<file path="src/rtl/uff_pkg.sv">
// Shared definitions for the universal flip-flop bank: operating mode encoding.
package uff_pkg;

    typedef logic [1:0] mode_t;

    localparam mode_t MODE_D  = 2'b00;
    localparam mode_t MODE_T  = 2'b01;
    localparam mode_t MODE_JK = 2'b10;
    localparam mode_t MODE_SR = 2'b11;

endpackage

</file>
<file path="src/rtl/uff_cell.sv">
// One flip-flop channel's next-state function for D/T/JK/SR modes, plus
// detection of the illegal SR input (S=R=1). Purely combinational.
module uff_cell
    import uff_pkg::*;
(
    input  mode_t mode,
    input  logic  a,
    input  logic  b,
    input  logic  q,
    output logic  nxt,
    output logic  illegal
);

    // Next state of this channel assuming the bank is enabled
    always_comb begin
        nxt = q;
        case (mode)
            MODE_D:  nxt = a;
            MODE_T:  nxt = q ^ a;
            MODE_JK: begin
                case ({a, b})
                    2'b01:   nxt = 1'b0;
                    2'b10:   nxt = 1'b1;
                    2'b11:   nxt = ~q;
                    default: nxt = q;
                endcase
            end
            MODE_SR: begin
                case ({a, b})
                    2'b01:   nxt = 1'b0;
                    2'b10:   nxt = 1'b1;
                    default: nxt = q;
                endcase
            end
            default: nxt = q;
        endcase
    end

    // S=R=1 in SR mode holds the bit but is flagged to the bank
    always_comb begin
        illegal = (mode == MODE_SR) && a && b;
    end

endmodule

</file>
<file path="src/rtl/universal_ff_bank.sv">
// Bank of WIDTH flip-flops sharing one mode, with parallel load, per-bit
// change flags, sticky illegal-SR flags and a saturating change counter.
module universal_ff_bank
    import uff_pkg::*;
#(
    parameter int                 WIDTH     = 8,
    parameter logic [WIDTH-1:0]   RESET_VAL = '0,
    parameter int                 CNT_W     = 16
) (
    input  logic             clk,
    input  logic             reset,
    input  logic             en,
    input  mode_t            mode,
    input  logic [WIDTH-1:0] a,
    input  logic [WIDTH-1:0] b,
    input  logic             load,
    input  logic [WIDTH-1:0] load_val,
    input  logic             err_clr,
    output logic [WIDTH-1:0] q,
    output logic [WIDTH-1:0] q_n,
    output logic [WIDTH-1:0] changed,
    output logic [WIDTH-1:0] sr_err,
    output logic [CNT_W-1:0] chg_cnt
);

    logic [WIDTH-1:0] cell_nxt;
    logic [WIDTH-1:0] cell_illegal;
    logic [WIDTH-1:0] next_q;
    logic [WIDTH-1:0] set_err;

    for (genvar i = 0; i < WIDTH; i++) begin : g_cell
        uff_cell u_cell (
            .mode    (mode),
            .a       (a[i]),
            .b       (b[i]),
            .q       (q[i]),
            .nxt     (cell_nxt[i]),
            .illegal (cell_illegal[i])
        );
    end

    // Load beats enable; with neither asserted the bank holds
    always_comb begin
        if (load) begin
            next_q = load_val;
        end else if (en) begin
            next_q = cell_nxt;
        end else begin
            next_q = q;
        end
        set_err = (en && !load) ? cell_illegal : '0;
    end

    // Register state, change flags, sticky errors and the saturating counter
    always_ff @(posedge clk) begin
        if (reset) begin
            q       <= RESET_VAL;
            changed <= '0;
            sr_err  <= '0;
            chg_cnt <= '0;
        end else begin
            q       <= next_q;
            changed <= next_q ^ q;
            // A fresh illegal condition wins over err_clr on the same edge
            sr_err  <= (err_clr ? '0 : sr_err) | set_err;
            if ((next_q != q) && (chg_cnt != '1)) begin
                chg_cnt <= chg_cnt + CNT_W'(1);
            end
        end
    end

    // Complement output straight from the register
    always_comb begin
        q_n = ~q;
    end

endmodule

</file>
<file path="config.mk">
export PLATFORM = ihp-sg13g2
export DESIGN_NAME = universal_ff_bank
export DESIGN_NICKNAME = d
export VERILOG_FILES = /design/src/rtl/uff_pkg.sv /design/src/rtl/uff_cell.sv /design/src/rtl/universal_ff_bank.sv
export SDC_FILE = /design/constraint.sdc
export NUM_CORES = 1
export LEC_CHECK = 0
export ABC_CLOCK_PERIOD_IN_PS = 3500
export BUFFER_PORTS_ARGS = -buffer_cell sg13g2_buf_2
export CORE_UTILIZATION = 57
export CTS_BUF_LIST = sg13g2_buf_4
export DETAILED_ROUTE_END_ITERATION = 10
export HOLD_SLACK_MARGIN = 0.06
export PLACE_DENSITY = 0.83
export SLEW_MARGIN = 20
export SYNTH_ARGS = -nofsm -noshare
export SYNTH_HDL_FRONTEND = slang
export SYNTH_SLANG_ARGS = --single-unit
</file>
<file path="constraint.sdc">
create_clock -name clk -period 3.5 [get_ports clk]
set_input_delay 0.175 -clock clk [delete_from_list [all_inputs] [get_ports clk]]
set_output_delay 0.175 -clock clk [all_outputs]
set_load 0.02 [all_outputs]
</file>
==> impl_metrics.json <==
{
  "drt-vias-per-instance": 5.74,
  "grt_max_degree": 9,
  "place_congestion": 0.509,
  "peakVddDrop_v": 0.00166,
  "post_cts.repair.setup_buffers": 0,
  "cp_max_fo": 8,
  "start_util": 0.591,
  "ys_ff_latch": 40,
  "diodes": 0,
  "die_h_um": 129,
  "critPathKind": "in2reg",
  "max_freq_mhz": 502,
  "yosysTopAreaCell": "dfrbpq_1",
  "area_growth_pct": 19.8,
  "placed_area_mm2": 0.00589,
  "min_to": "q[2]$_SDFF_PP0_",
  "fin_area_mm2": 0.00602,
  "status": "complete, no violations",
  "min_period_ns": 1.99,
  "hold_buffers": 0,
  "drive_above_1_share": 0.207,
  "worst_r2r_path_depth": 9,
  "io_buffers": 78,
  "skew_ns": 0.00436,
  "max_slew.worst_pin.slew_ns": 0.252,
  "worstSkewPairLatency_ns": 0.23,
  "holdWs_ns": 0.139,
  "utilization": 0.709,
  "pin_count": 79,
  "power_mw": 0.981,
  "final_nets": 507,
  "root_buffer": "buf_4",
  "seq_area_frac_synth": 0.390,
  "synth_area_mm2": 0.00502,
  "routedWlPerCell_um": 21.8,
  "clockBufferDepth": 2,
  "die_x_um": 129,
  "globalRouteOverflowTotal": 0,
  "finalMaxSlewViolations": 0,
  "yosys.area.top_type_share": 0.390,
  "cts_buffers": 9,
  "fin_cells": 474,
  "tns_ns": 0,
  "final_common_cell": "buf_2",
  "hold_start": "load_val[2]",
  "grt_setup_unrepaired": "no",
  "fin_crit_sh": 0.570,
  "routed_wl_um": 10300,
  "postRouteAntennaNets": 0,
  "die_area_mm2": 0.0166,
  "grtUsageTotal": 0.0882,
  "rows": 24,
  "core-area_mm2": 0.00849,
  "cts_resized": 0,
  "crit_path_end_kind": "register",
  "place_inst": 465,
  "max_cap_viol_count": 0,
  "first_iter_violations": 173,
  "htree_levels": 3,
  "hpwlAfterDp_um": 8450,
  "hold_depth": 3,
  "wl_metal2_um": 5450,
  "layout_common_cells": "buf_2 (78), dfrbpq_1 (40), tiehi (40)",
  "hp-class": "in2reg",
  "timing.rr.end": "chg_cnt[3]$_SDFFE_PP0P_",
  "critPathRequiredTime_ns": 3.61,
  "metal3_length_um": 4520,
  "drv_fanout": 0,
  "grt_pass1_wl_um": 16700,
  "maxSlewHeadroom": 0.900,
  "crit_arrival_ns": 2.10,
  "wl_metal4_um": 329,
  "setup_viol": 0,
  "vias": 2723,
  "hold_viol": 0,
  "yosys_warnings": 1,
  "cts_tree": "built",
  "grt_pass1_vias": 2716,
  "clock-sinks": 40,
  "setup_ws_ns": 1.51,
  "path_clk_slew_ns": 0.04,
  "synthTopCellsByArea": "dfrbpq_1 (39%), a21oi_1 (7.0%), nand3_1 (5.4%)",
  "post_synth_num_cell_types": 36,
  "pre_cts_ws_ns": 1.29,
  "dr.pass1.iters": 4,
  "drc": 0,
  "antenna_found_initial": 0,
  "r2r_slack_ns": 1.60,
  "netlist_instances": 356,
  "num_tap_cells": 0,
  "crit_path_start_kind": "input port",
  "r2r-start": "chg_cnt[0]$_SDFFE_PP0P_",
  "powerDensity_mw_per_mm2": 163,
  "synth_area_per_cell_um2": 14.1,
  "power.leakage_nw": 177
}
-- per-layer routing --
metal | up-vias | global-route usage | share of wire
Metal5 | - | 0 | 0.0012
Metal4 | 2 | 0.00201 | 0.032
Metal3 | 66 | 0.135 | 0.44
Metal2 | 1197 | 0.227 | 0.53
Metal1 | 1458 | - | -
-- sequential cells by signal, summed over array words and instances (netlist names) --
name / cells
changed: 8
sr_err: 8
chg_cnt: 16
q: 8
-- final cells by class --
type	count	area, um2
multi-input combinational	267	2670
clock buffer	9	131
timing repair buffer	102	882
inverter	16	87.1
fill	449	2470
tie	40	290
sequential	40	1960
-- synth_stat cells --
| library cell | count |
|---|---|
| a21o_1 | 4 |
| a21oi_1 | 39 |
| a21oi_2 | 3 |
| a221oi_1 | 8 |
| a22oi_1 | 8 |
| and2_1 | 11 |
| and2_2 | 1 |
| and3_1 | 6 |
| and3_2 | 1 |
| and4_1 | 3 |
| and4_2 | 2 |
| buf_1 | 22 |
| buf_2 | 6 |
| buf_4 | 1 |
| buf_8 | 3 |
| dfrbpq_1 | 40 |
| inv_1 | 16 |
| mux2_1 | 10 |
| nand2_1 | 26 |
| nand2_2 | 1 |
| nand2b_1 | 12 |
| nand2b_2 | 1 |
| nand3_1 | 30 |
| nand3b_1 | 6 |
| nand4_1 | 6 |
| nor2_1 | 31 |
| nor2_2 | 2 |
| nor2b_1 | 16 |
| nor3_1 | 2 |
| o21ai_1 | 23 |
| or2_1 | 2 |
| or3_1 | 1 |
| or4_1 | 2 |
| tiehi | 1 |
| xnor2_1 | 7 |
| xor2_1 | 3 |
-- where the power goes --
group | switching [mW] | internal (mW)
Sequential | 0.0104 | 0.637
Combinational | 0.0858 | 0.0574
Clock | 0.0955 | 0.0940
Total | 0.192 | 0.789
-- logic make-up (layout without fill, tap and decap cells) --
group	after synthesis	count (layout)	share of synthesized area
and+or+nand+nor	162	162	0.295
other	1	40	0.00145
buffers and inverters	48	127	0.0770
AOI/OAI and AO/OA	85	85	0.171
xor gates and xnor gates	10	10	0.0289
DFF	40	40	0.390
muxes	10	10	0.0361
-- worst max path at each step --
stage	startpoint	end	slack (ns)	cells past startpoint
after floorplan	chg_cnt[0]$_SDFFE_PP0P_	chg_cnt[2]$_SDFFE_PP0P_	1.85	9
after global placement	mode[0]	chg_cnt[3]$_SDFFE_PP0P_	1.37	14
after detailed placement	mode[0]	chg_cnt[3]$_SDFFE_PP0P_	1.29	14
after CTS	mode[0]	chg_cnt[3]$_SDFFE_PP0P_	1.52	14
after global routing	mode[0]	chg_cnt[3]$_SDFFE_PP0P_	1.33	14
final	mode[0]	chg_cnt[3]$_SDFFE_PP0P_	1.51	14
-- critical path, cell delays in order --
cell and delay (ns):
buf_2 0.08, buf_1 0.14, buf_1 0.19, buf_1 0.18, buf_1 0.17, nand2b_1 0.08, a21oi_1 0.08, a21oi_1 0.04
a22oi_1 0.11, and4_2 0.23, a22oi_1 0.17, buf_1 0.20, nand4_1 0.10, mux2_1 0.16
(Power assumes the default switching activity.)
